<file path="src/rtl/card_hand_display_pkg.sv">
// Shared card types and helpers for the baccarat hand display.
// Consumers import card_pkg::*.
package card_pkg;

    typedef enum logic [3:0] {
        CARD_NONE = 4'd0,
        CARD_A    = 4'd1,
        CARD_2    = 4'd2,
        CARD_3    = 4'd3,
        CARD_4    = 4'd4,
        CARD_5    = 4'd5,
        CARD_6    = 4'd6,
        CARD_7    = 4'd7,
        CARD_8    = 4'd8,
        CARD_9    = 4'd9,
        CARD_10   = 4'd10,
        CARD_J    = 4'd11,
        CARD_Q    = 4'd12,
        CARD_K    = 4'd13
    } card_t;

    localparam logic [6:0] SEG_BLANK = 7'h7F;

    // Baccarat point value: pip cards count face value, tens and court cards count zero.
    function automatic logic [3:0] card_value(input card_t c);
        if (c >= CARD_A && c <= CARD_9) return 4'(c);
        return 4'd0;
    endfunction

    function automatic logic card_legal(input logic [3:0] code);
        return (code != 4'd0) && (code <= 4'd13);
    endfunction

endpackage

</file>
<file path="src/rtl/card_seg_dec.sv">
// Combinational card code -> active-low 7-segment pattern (gfedcba).
// Codes 0, 14 and 15 decode to a blank digit.
module card_seg_dec
    import card_pkg::*;
(
    input  logic [3:0] code_i,
    output logic [6:0] seg_o
);

    always_comb begin
        seg_o = SEG_BLANK;
        case (code_i)
            4'd1:    seg_o = 7'b0001000;
            4'd2:    seg_o = 7'b0100100;
            4'd3:    seg_o = 7'b0110000;
            4'd4:    seg_o = 7'b0011001;
            4'd5:    seg_o = 7'b0010010;
            4'd6:    seg_o = 7'b0000010;
            4'd7:    seg_o = 7'b1111000;
            4'd8:    seg_o = 7'b0000000;
            4'd9:    seg_o = 7'b0010000;
            4'd10:   seg_o = 7'b1000000;
            4'd11:   seg_o = 7'b1100001;
            4'd12:   seg_o = 7'b0011000;
            4'd13:   seg_o = 7'b0001001;
            default: seg_o = SEG_BLANK;
        endcase
    end

endmodule

</file>
<file path="src/rtl/card_hand_display.sv">
// One baccarat hand: slot registers, fill count, lagged score and HEX drive.
// Define CARD_BLINK_EN to blink the newest card's digit every BLINK_DIV cycles.
module card_hand_display
    import card_pkg::*;
#(
    parameter int NUM_SLOTS = 3,
`ifdef CARD_BLINK_EN
    parameter int BLINK_DIV = 25_000_000,
`endif
    localparam int CNT_W = $clog2(NUM_SLOTS + 1)
) (
    input  logic                   clk,
    input  logic                   reset,
    input  logic                   clear,
    input  logic                   card_valid,
    output logic                   card_ready,
    input  logic [3:0]             card_in,
    output logic                   card_err,
    output logic [7*NUM_SLOTS-1:0] hex_out,
    output logic [CNT_W-1:0]       count,
    output logic                   full,
    output logic [3:0]             score
);

    // Handshake: a card transfers on a rising edge where card_valid && card_ready;
    // card_ready depends only on full, never on card_valid.
    logic [3:0]       slot_q [NUM_SLOTS];
    logic [3:0]       slot_d [NUM_SLOTS];
    logic [CNT_W-1:0] count_q, count_d;
    logic [3:0]       score_q, score_d;
    logic             err_q, err_d;
    logic             pend_q, pend_d;
    logic [3:0]       pend_val_q, pend_val_d;
    logic             accept, legal;
    logic [4:0]       sum5;
    logic             blank_newest;

    assign full       = (count_q == CNT_W'(NUM_SLOTS));
    assign card_ready = !full;
    assign accept     = card_valid && card_ready;
    assign legal      = card_legal(card_in);
    assign count      = count_q;
    assign score      = score_q;
    assign card_err   = err_q;
    assign sum5       = {1'b0, score_q} + {1'b0, pend_val_q};

    always_comb begin
        slot_d     = slot_q;
        count_d    = count_q;
        score_d    = score_q;
        err_d      = 1'b0;
        pend_d     = 1'b0;
        pend_val_d = 4'd0;
        // Score trails the slot update by one cycle via the pending value.
        if (pend_q) score_d = (sum5 >= 5'd10) ? 4'(sum5 - 5'd10) : sum5[3:0];
        if (clear) begin
            for (int i = 0; i < NUM_SLOTS; i++) slot_d[i] = 4'd0;
            count_d = '0;
            score_d = 4'd0;
        end else if (accept) begin
            if (legal) begin
                for (int i = 0; i < NUM_SLOTS; i++)
                    if (count_q == CNT_W'(i)) slot_d[i] = card_in;
                count_d    = count_q + 1'b1;
                pend_d     = 1'b1;
                pend_val_d = card_value(card_t'(card_in));
            end else begin
                err_d = 1'b1;
            end
        end
    end

    always_ff @(posedge clk) begin
        if (reset) begin
            for (int i = 0; i < NUM_SLOTS; i++) slot_q[i] <= 4'd0;
            count_q    <= '0;
            score_q    <= 4'd0;
            err_q      <= 1'b0;
            pend_q     <= 1'b0;
            pend_val_q <= 4'd0;
        end else begin
            slot_q     <= slot_d;
            count_q    <= count_d;
            score_q    <= score_d;
            err_q      <= err_d;
            pend_q     <= pend_d;
            pend_val_q <= pend_val_d;
        end
    end

`ifdef CARD_BLINK_EN
    localparam int BW = (BLINK_DIV > 1) ? $clog2(BLINK_DIV) : 1;
    logic [BW-1:0] blink_cnt_q, blink_cnt_d;
    logic          blink_ph_q, blink_ph_d;

    // Restart on a new card so it is always shown first.
    always_comb begin
        blink_cnt_d = blink_cnt_q + 1'b1;
        blink_ph_d  = blink_ph_q;
        if (clear || (accept && legal)) begin
            blink_cnt_d = '0;
            blink_ph_d  = 1'b0;
        end else if (blink_cnt_q == BW'(BLINK_DIV - 1)) begin
            blink_cnt_d = '0;
            blink_ph_d  = !blink_ph_q;
        end
    end

    always_ff @(posedge clk) begin
        if (reset) begin
            blink_cnt_q <= '0;
            blink_ph_q  <= 1'b0;
        end else begin
            blink_cnt_q <= blink_cnt_d;
            blink_ph_q  <= blink_ph_d;
        end
    end

    assign blank_newest = blink_ph_q && (count_q != '0);
`else
    assign blank_newest = 1'b0;
`endif

    for (genvar i = 0; i < NUM_SLOTS; i++) begin : g_slot
        logic [6:0] seg;
        card_seg_dec u_dec (.code_i(slot_q[i]), .seg_o(seg));
        assign hex_out[7*i +: 7] =
            (blank_newest && count_q == CNT_W'(i + 1)) ? SEG_BLANK : seg;
    end

endmodule
</file>
<file path="config.mk">
export PLATFORM = ihp-sg13g2
export DESIGN_NAME = card_hand_display
export DESIGN_NICKNAME = d
export VERILOG_FILES = /design/src/rtl/card_hand_display_pkg.sv /design/src/rtl/card_seg_dec.sv /design/src/rtl/card_hand_display.sv
export SDC_FILE = /design/constraint.sdc
export NUM_CORES = 1
export LEC_CHECK = 0
export BUFFER_PORTS_ARGS = -buffer_cell sg13g2_buf_4
export CAP_MARGIN = 25
export CORE_MARGIN = 24
export CORE_UTILIZATION = 45
export CTS_CLUSTER_DIAMETER = 120
export CTS_CLUSTER_SIZE = 5
export DETAILED_ROUTE_END_ITERATION = 7
export PLACE_DENSITY = 0.75
export REMOVE_ABC_BUFFERS = 1
export SYNTH_ARGS = -nofsm -noshare
export SYNTH_HDL_FRONTEND = slang
export SYNTH_SLANG_ARGS = --single-unit
</file>
<file path="constraint.sdc">
create_clock -name clk -period 3.7 [get_ports clk]
set_input_delay 0.555 -clock clk [delete_from_list [all_inputs] [get_ports clk]]
set_output_delay 0.555 -clock clk [all_outputs]
set_load 0.01 [all_outputs]
</file>
==> results of run 1 <==
-- layer usage --
layer	part of all wire (%)	routed length [um]	global-route usage (%)	vias up
Metal2	58	4320	13.2	868
Metal4	1.8	132	0	0
Metal5	0	0	0	-
Metal1	-	-	-	1101
Metal3	40	3020	6.87	29
-- Yosys cell counts (2+ instances only) --
cell	n
buf_4	4
dfrbpq_1	45
a21oi_1	16
nor2b_1	5
nor4_1	2
nand2b_1	3
a221oi_1	3
o21ai_1	26
and4_1	2
inv_2	2
or3_1	2
mux2_2	8
a21o_1	3
inv_4	4
nor3_1	11
or2_1	3
buf_8	6
xnor2_1	2
xor2_1	5
nand3_1	9
nor2_2	2
nand3b_1	3
nand2_1	26
a22oi_1	4
inv_1	9
nor2_1	30
nand4_1	3
and2_1	18
mux2_1	9
buf_2	2
-- logic make-up (layout without fill, tap and decap cells) --
kind of cell / after synthesis / after routing
xor+xnor: 7 / 7
other cells: 1 / 45
compound gates: 53 / 53
simple gates: 123 / 123
mux: 17 / 17
buf+inv: 28 / 73
flops: 45 / 45
-- stage by stage --
step           hold slack [ns]  instances  setup slack [ns]  power [mW]
2_1_floorplan            0.324        305              2.02       0.682
3_5_place_dp             0.341        351              1.63       0.708
6_report                 0.356        363              1.85       0.893
3_3_place_gp             0.342        351              1.67       0.707
4_1_cts                  0.356        363              1.87       0.901
5_1_grt                  0.372        363              1.76       0.927
-- layout by cell type, fill, tap and decap left out, drive strengths merged --
cell and n:
buf 55, nor2b 5, nor2 32, a221oi 3
and4 3, nor4 2, a21oi 17, o21ai 26
a21o 3, a22oi 4, nand3b 3, mux2 17
inv 18, xor2 5, or3 2, nor3 11
nand4 3, dfrbpq 45, nand2b 4, or4 1
xnor2 2, or2 3, nand2 27, nand3 9
and2 18, tiehi 45
-- path summary, 6_finish.rpt --
kind	depth (start not counted)	endpoint	slack, ns
max	9	g_slot[2].u_dec.seg_o[4]	1.85
min	2	count[1]	0.36
max reg2reg	7	g_slot[2].u_dec.seg_o[4]	2.06
min reg2reg	2	count[1]	0.36
-- power breakdown --
part	internal, mW	switching, mW	total, mW
logic	0.0240	0.0296	0.0537
clock network	0.0917	0.101	0.193
registers	0.643	0.00368	0.647
-- critical path, cell delays in order --
cell      delay (ns)
buf_4           0.06
buf_1           0.11
nand3_1         0.10
nand4_1         0.37
mux2_2          0.25
buf_1           0.15
and2_1          0.13
mux2_1          0.12
a221oi_1        0.11
-- registers in the layout, indices dropped and copies added (netlist names) --
signal / flops
card_err: 1
count: 2
g_slot.u_dec.seg_o: 21
pend_q: 1
pend_val_q: 4
score: 4
slot_q: 12
-- area by class of cell --
type | count | area (um^2)
Sequential cell | 45 | 2200
Tie cell | 45 | 327
Multi-Input combinational cell | 200 | 2020
Clock buffer | 9 | 131
Fill cell | 569 | 4450
Timing Repair Buffer | 46 | 602
Clock inverter | 3 | 16.3
Inverter | 15 | 107
==> reports/metrics.cfg, run 1 <==
[drt]
first_pass_iters=4
drt_iter0_markers=77
wirelength_um=7470
drc=0
drtAntennaViolNets=0
vias_per_cell=5.50
num_vias=1998
wl_per_cell_um=20.6

[power_and_ir_drop]
p_leak_nw=302
irDropWorstVdd_mv=1.79
power_density_mw_per_mm2=165

[global_routing]
globalRouteTotalUtil_pct=4.83
overflow=0
grt_max_degree=9
grt_pass1_wl_um=11800
antenna_found_initial=0
first_global_vias=1944

[floorplan]
ios=38
die_w_um=149
core_area_mm2=0.00986
start_util_pct=46.3
rows=26
dieArea_mm2=0.0221
die_h_um=149
nWellTaps=0

[final_layout]
nNetsFinal=370
drive_gt1_share_pct=18.5
insertedDiodeCount=0
final_core_util_pct=54.9
final_area_mm2=0.00541
syn_to_final_growth_pct=18.5

[critical_path]
r2r-start=count[1]
end_kind=flop
startpoint_type=primary input
worstPathMaxFanout=8
startpoint=card_in[2]
critical_path_arrival_ns=1.95
crit_required_ns=3.80
path_class=primary input to flop

[synthesis]
yosysSeqAreaShare_pct=48.3
ys_ff_latch=45
synth_xor_area_share_pct=2.22
synth.distinct_cells=37
netlist.area_leader.share_pct=48.3
syn_area_mm2=0.00457
synth.area.mux_share_pct=7.07
synth_top_area_cell=dfrbpq_1
syn_inst=274
synth_comb_area_leader=simple AND/OR/NAND/NOR gates
synth_simple_gate_area_share_pct=23.6
synth_flop_cell=dfrbpq_1
synth_area_leaders=dfrbpq_1, o21ai_1, nor2_1
synth_compound_area_share_pct=11.4
syn_avg_cell_area_um2=16.7
ys.warnings.count=1

[placed_design]
hpwl_um=5940
numPortBuffers=37
place_congestion=0.492
postPlaceCellArea_mm2=0.00526

[timing]
setup_violations=0
period_share_pct=50.1
drv_fanout=0
max_freq_mhz=539
period_minus_slack_ns=1.85
worst_pin_slew_ns=0.401
hold_viol=0
grt_setup_unrepaired=no
report.final.slew_viol_count=0
finClkSkew_ns=0.00486
max_slew_margin_pct=84.0
setup_tns_ns=0

[clock_tree]
cts_resized=0
cts_setup_buffers=0
clkLatencyLatePin_ns=0.23
clkSinkCount=45
clockBufferDepth=2
cts_max_level=3
clkTransAtPathRegs_ns=0.05
holdBufCountCts=0
cts_root_buffer=buf_4
cts_buffers=9
cts_tree=done

[outcome]
status=completed

[job]
maxCapViolCount=0

[hold_path]
hp-start=count[1]
hp-class=flop to flop

Power figures use the tool's default switching activity.
==> run 2: changes to the inputs <==
--- a/config.mk
+++ b/config.mk
@@ -5,6 +5,7 @@
 export SDC_FILE = /design/constraint.sdc
 export NUM_CORES = 1
 export LEC_CHECK = 0
+export ABC_AREA = 1
 export BUFFER_PORTS_ARGS = -buffer_cell sg13g2_buf_4
 export CAP_MARGIN = 25
 export CORE_MARGIN = 24
@@ -12,7 +13,7 @@
 export CTS_CLUSTER_DIAMETER = 120
 export CTS_CLUSTER_SIZE = 5
 export DETAILED_ROUTE_END_ITERATION = 7
-export PLACE_DENSITY = 0.75
+export PLACE_DENSITY = 0.78
 export REMOVE_ABC_BUFFERS = 1
 export SYNTH_ARGS = -nofsm -noshare
 export SYNTH_HDL_FRONTEND = slang
==> constraint.sdc (replaced) <==
create_clock -name clk -period 1.6 [get_ports clk]
set_input_delay 0.24 -clock clk [delete_from_list [all_inputs] [get_ports clk]]
set_output_delay 0.24 -clock clk [all_outputs]
set_load 0.01 [all_outputs]
==> run 2 against run 1 <==
  * Hold slack got worse by 0.15 ns
  * Combinational power rose to 3.1 times the previous value
  * Largest cell class unchanged
  * Cell count grew 6.1%
  * Critical path type is now flop to flop
  * Power is 140% higher
  * Clock power rose by 140%
  * Sequential power grew 130%
  * Non-clock buffer count up 2
==> reports/metrics.cfg, run 2 <==
[outcome]
status=completed

[final_layout]
final_area_mm2=0.00525
drive_gt1_share_pct=20.5
nNetsFinal=392
final_common_cell=nand2_1
final_cell_mix=nand2_1, buf_4, dfrbpq_1, tiehi, inv_1
syn_to_final_growth_pct=25.3
final_core_util_pct=60.0
ff_latch_area_mm2=0.00220
largest_reg_flops=21
insertedDiodeCount=0
multi_input_area_mm2=0.00179
fill_cells=505

[drt]
first_pass_iters=6
drt_iter0_markers=109
wl_per_cell_um=18.6
vias_per_cell=4.91
wirelength_um=7140
drc=0
drtAntennaViolNets=0
num_vias=1891

[synthesis]
syn_inst=284
synth.distinct_cells=26
ys_ff_latch=45
netlist.area_leader.share_pct=52.6
syn_avg_cell_area_um2=14.8
synth_top_area_cell=dfrbpq_1
synth.most_common_cell=nand2_1
synth_flop_cell=dfrbpq_1
ys.warnings.count=1
syn_area_mm2=0.00419
yosysSeqAreaShare_pct=52.6
synth_common_cells=nand2_1, dfrbpq_1, nand3_1
synth_area_leaders=dfrbpq_1, nand2_1, nand3_1

[timing]
hold_viol=0
period_share_pct=89.0
report.final.slew_viol_count=0
max_freq_mhz=702
setup_ws_ns=0.176
worst_pin_slew_ns=0.280
max_slew_margin_pct=88.8
setup_tns_ns=0
finClkSkew_ns=0.00669
setup_violations=0
period_minus_slack_ns=1.42
grt_setup_unrepaired=no
drv_fanout=0

[placed_design]
postPlaceCellArea_mm2=0.00511
numPortBuffers=37
pre_cts_ws_ns=0.0932
hpwl_um=5830
place_congestion=0.515

[critical_path]
critical_path_arrival_ns=1.53
crit_required_ns=1.70
startpoint_type=flop
path_class=flop to flop
end_kind=flop
worstPathMaxFanout=7

[clock_tree]
cts_buffers=9
holdBufCountCts=0
cts_max_level=3
clockBufferDepth=2
clkTransAtPathRegs_ns=0.05
cts_setup_buffers=0
clkSinkCount=45
cts_resized=0
cts_root_buffer=buf_4
clkLatencyLatePin_ns=0.23
cts_tree=done

[floorplan]
die_w_um=145
dieArea_mm2=0.0209
nWellTaps=0
die_h_um=145
core_area_mm2=0.00875
ios=38
rows=24
start_util_pct=47.9

[power_and_ir_drop]
clkPwrFrac_pct=21.3
p_leak_nw=237
swShare_pct=16.1
seqPwrFrac_pct=71.0
combPwrFrac_pct=7.7
p_sw_mw=0.343
power.internal_mw=1.79
power_density_mw_per_mm2=406
irDropWorstVdd_mv=3.16

[global_routing]
grt_max_degree=9
first_global_vias=1913
grt.metal4_usage_pct=0
grt_use_metal3_pct=7.41
grt_pass1_wl_um=11600
top_usage_layer=Metal2
overflow=0
antenna_found_initial=0
globalRouteTotalUtil_pct=4.85
use_metal2_pct=12.6

[hold_path]
hp-class=primary input to flop

[job]
maxCapViolCount=0

run 2: changes by cell type after synthesis, sizes merged, moves of 7 or more:
cell / delta
nand2: +61
nand3: +19
o21ai: -18
and2: -17
mux2: -17
inv: +15
buf: -10
nand2b: +9
nor3: -7
run 2: critical path, stage by stage, from the launching register on:
cell and delay [ns]:
dfrbpq_1 0.19, buf_1 0.14, nor2_1 0.22, nand2_2 0.12
nand2b_1 0.06, nand3_1 0.24, nor3_1 0.21, nor2_1 0.09
o21ai_1 0.04
run 2: power by group through the flow:
stage | logic (mW) | registers, mW | clock network [mW]
after CTS | 0.165 | 1.51 | 0.480
after floorplan | 0.0842 | 1.54 | 0
after detailed placement | 0.165 | 1.53 | 0
after global routing | 0.184 | 1.51 | 0.523
after global placement | 0.160 | 1.53 | 0
final | 0.164 | 1.51 | 0.455
run 2: layout make-up:
type	count	area share, %
multi-input combinational	205	34.0
inverter	30	3.25
timing repair buffer	48	11.8
sequential	45	42.0
clock inverter	3	0.311
clock buffer	9	2.49
tie	45	6.22
run 2: metrics by stage:
| stage | power, mW | cells | hold slack (ns) |
|---|---|---|---|
| after floorplan | 1.62 | 325 | 0.311 |
| after global placement | 1.69 | 373 | 0.307 |
| after detailed placement | 1.70 | 373 | 0.325 |
| after CTS | 2.16 | 385 | 0.189 |
| after global routing | 2.22 | 385 | 0.181 |
| final | 2.13 | 385 | 0.203 |
run 2: cell families after synthesis:
group	synth area share, %
other cells	0.173
compound gates	5.76
flops	52.6
buf+inv	4.63
xor+xnor	1.39
simple gates	35.5
run 2: path summary, 6_finish.rpt:
check	slack, ns	startpoint	depth (start not counted)	endpoint
setup reg to reg	0.18	count[0]	8	g_slot[2].u_dec.seg_o[1]
hold reg to reg	0.34	score[0]	2	score[0]
setup / recovery	0.18	count[0]	8	g_slot[2].u_dec.seg_o[1]
hold / removal	0.20	card_valid	3	count[1]
run 2: metal layers:
layer | vias to the layer above | wire (um)
Metal1 | 1097 | -
Metal2 | 772 | 4070
Metal3 | 22 | 3010
Metal4 | 0 | 65
Metal5 | - | 0
==> run 3: changes to the inputs <==
--- a/config.mk
+++ b/config.mk
@@ -5,7 +5,7 @@
 export SDC_FILE = /design/constraint.sdc
 export NUM_CORES = 1
 export LEC_CHECK = 0
-export ABC_AREA = 1
+export ABC_AREA = 0
 export BUFFER_PORTS_ARGS = -buffer_cell sg13g2_buf_4
 export CAP_MARGIN = 25
 export CORE_MARGIN = 24
==> run 3 against run 2 <==
  * Power fell by 2.8%
  * Cell count down 3.9%
  * Maximum frequency decreased by 2.3%
  * Count of clock-buffer cells in the layout is the same
  * Hold slack lost 0.033 ns
  * Critical path depth is 1 lower
  * Utilization down 4.5 points
  * Clock power about the same
  * Clock skew down 0.0025 ns
  * Wire length up 7.5%
  * Worst setup slack got worse by 0.033 ns
  * Critical path type unchanged
  * Largest cell class unchanged
  * Largest power group unchanged
  * Highest routed layer is now Metal5
==> reports/metrics.cfg, run 3 (synthesis results as in run 1) <==
[clock_tree]
cts_max_level=3
clkSinkCount=45
cts_tree=done
cts_buffers=9
clkLatencyLatePin_ns=0.23
cts_root_buffer=buf_4
clkTransAtPathRegs_ns=0.04
clockBufferDepth=2

[timing]
setup_tns_ns=0
period_share_pct=91.0
finClkSkew_ns=0.00417
period_minus_slack_ns=1.46
setup_violations=0
hold_viol=0
hold_slack_ns=0.171
grt_setup_unrepaired=no
setup_ws_ns=0.143
max_slew_margin_pct=85.5
max_freq_mhz=686
worst_pin_slew_ns=0.364
drv_fanout=0
report.final.slew_viol_count=0

[critical_path]
crit_required_ns=1.70
cpPeakStageDelay_ns=0.34
path_class=flop to flop
worstPathMaxFanout=7
critPathBufInv=1
crit_family=simple AND/OR/NAND/NOR gates
startpoint_type=flop
crit_slowest_cell=nand4_1
cp_cell_sequence=buf_1 -> nor2_1 -> nand4_1 -> mux2_1 -> nor2_1 -> nand3_1 -> nand3b_1
end_kind=flop
crit_top_cell=nor2_1
critical_path_arrival_ns=1.56

[power_and_ir_drop]
clkPwrFrac_pct=21.9
seqPwrFrac_pct=72.1
power_density_mw_per_mm2=379
combPwrFrac_pct=6.0
swShare_pct=15.4
irDropWorstVdd_mv=1.97
p_leak_nw=304
power.internal_mw=1.75
p_sw_mw=0.318

[floorplan]
nWellTaps=0
die_h_um=149
die_w_um=149
rows=26
ios=38
core_area_mm2=0.00986
dieArea_mm2=0.0221
start_util_pct=46.3

[drt]
drc=0
maxUsedRoutingLayer=Metal5
wl_metal2_um=4350
route.metal4.wl_um=191
wirelength_um=7680
vias_per_cell=5.51
wl_per_cell_um=20.8
first_pass_iters=5
num_vias=2037
metal3WireLength_um=3120
drtAntennaViolNets=0
drt_iter0_markers=112

[placed_design]
numPortBuffers=37
hpwl_um=6100
pre_cts_ws_ns=0.00439
place_congestion=0.480

[final_layout]
final_common_cell=buf_4
insertedDiodeCount=0
largest_reg_flops=21
final_core_util_pct=55.5
final_cell_mix=buf_4, dfrbpq_1, tiehi
syn_to_final_growth_pct=19.8
nNetsFinal=377
fill_cells=538
drive_gt1_share_pct=18.6

[global_routing]
antenna_found_initial=0
first_global_vias=2039
grt_pass1_wl_um=12400
overflow=0
globalRouteTotalUtil_pct=5.01
grt_max_degree=9

[hold_path]
hp-class=primary input to flop

[outcome]
status=completed

[job]
maxCapViolCount=0

## run 3: worst reg2reg max path, stage by stage, from the launching register on
cell      delay [ns]
dfrbpq_1        0.18
buf_1           0.11
nor2_1          0.07
nand4_1         0.34
mux2_1          0.28
nor2_1          0.14
nand3_1         0.14
nand3b_1        0.07
## run 3: routing by layer
metal   vias up  track usage [%]
Metal5        -                0
Metal4        5                0
Metal3       42             7.36
Metal2      878             13.4
Metal1     1112                -
## run 3: area by class of cell
type                            instances  area (um^2)  area share [%]
Clock buffer                            9          131            2.39
Clock inverter                          3         16.3           0.299
Inverter                               15          107            1.96
Multi-Input combinational cell        200         2020            37.0
Sequential cell                        45         2200            40.3
Tie cell                               45          327            5.97
Timing Repair Buffer                   53          662            12.1
## run 3: repair_timing
action                                  in CTS  in global routing
gates resized for setup                      0                  0
setup buffers                                0                  3
endpoints found under the setup margin       0                  4
hold buffers                                 0                  0
## run 3: final timing paths
path	cells after the start	startpoint	to	slack [ns]
setup / recovery	7	count[1]	g_slot[0].u_dec.seg_o[1]	0.14
hold / removal	3	card_in[0]	pend_val_q[0]	0.17
setup reg to reg	7	count[1]	g_slot[0].u_dec.seg_o[1]	0.14
hold reg to reg	2	score[0]	score[0]	0.38
## run 3: power groups by stage
stage	Sequential, mW	Clock (mW)	Combinational, mW
2_1_floorplan	1.51	0	0.0617
3_3_place_gp	1.51	0	0.122
3_5_place_dp	1.51	0	0.125
4_1_cts	1.49	0.479	0.125
5_1_grt	1.49	0.520	0.140
6_report	1.49	0.454	0.125
## run 3: through the flow
step	std cells	cell area, um^2	total power, mW
floorplan	305	4660	1.58
global placement	355	5290	1.63
detailed placement	355	5290	1.64
CTS	367	5440	2.10
global route	370	5470	2.15
finish	370	5470	2.07
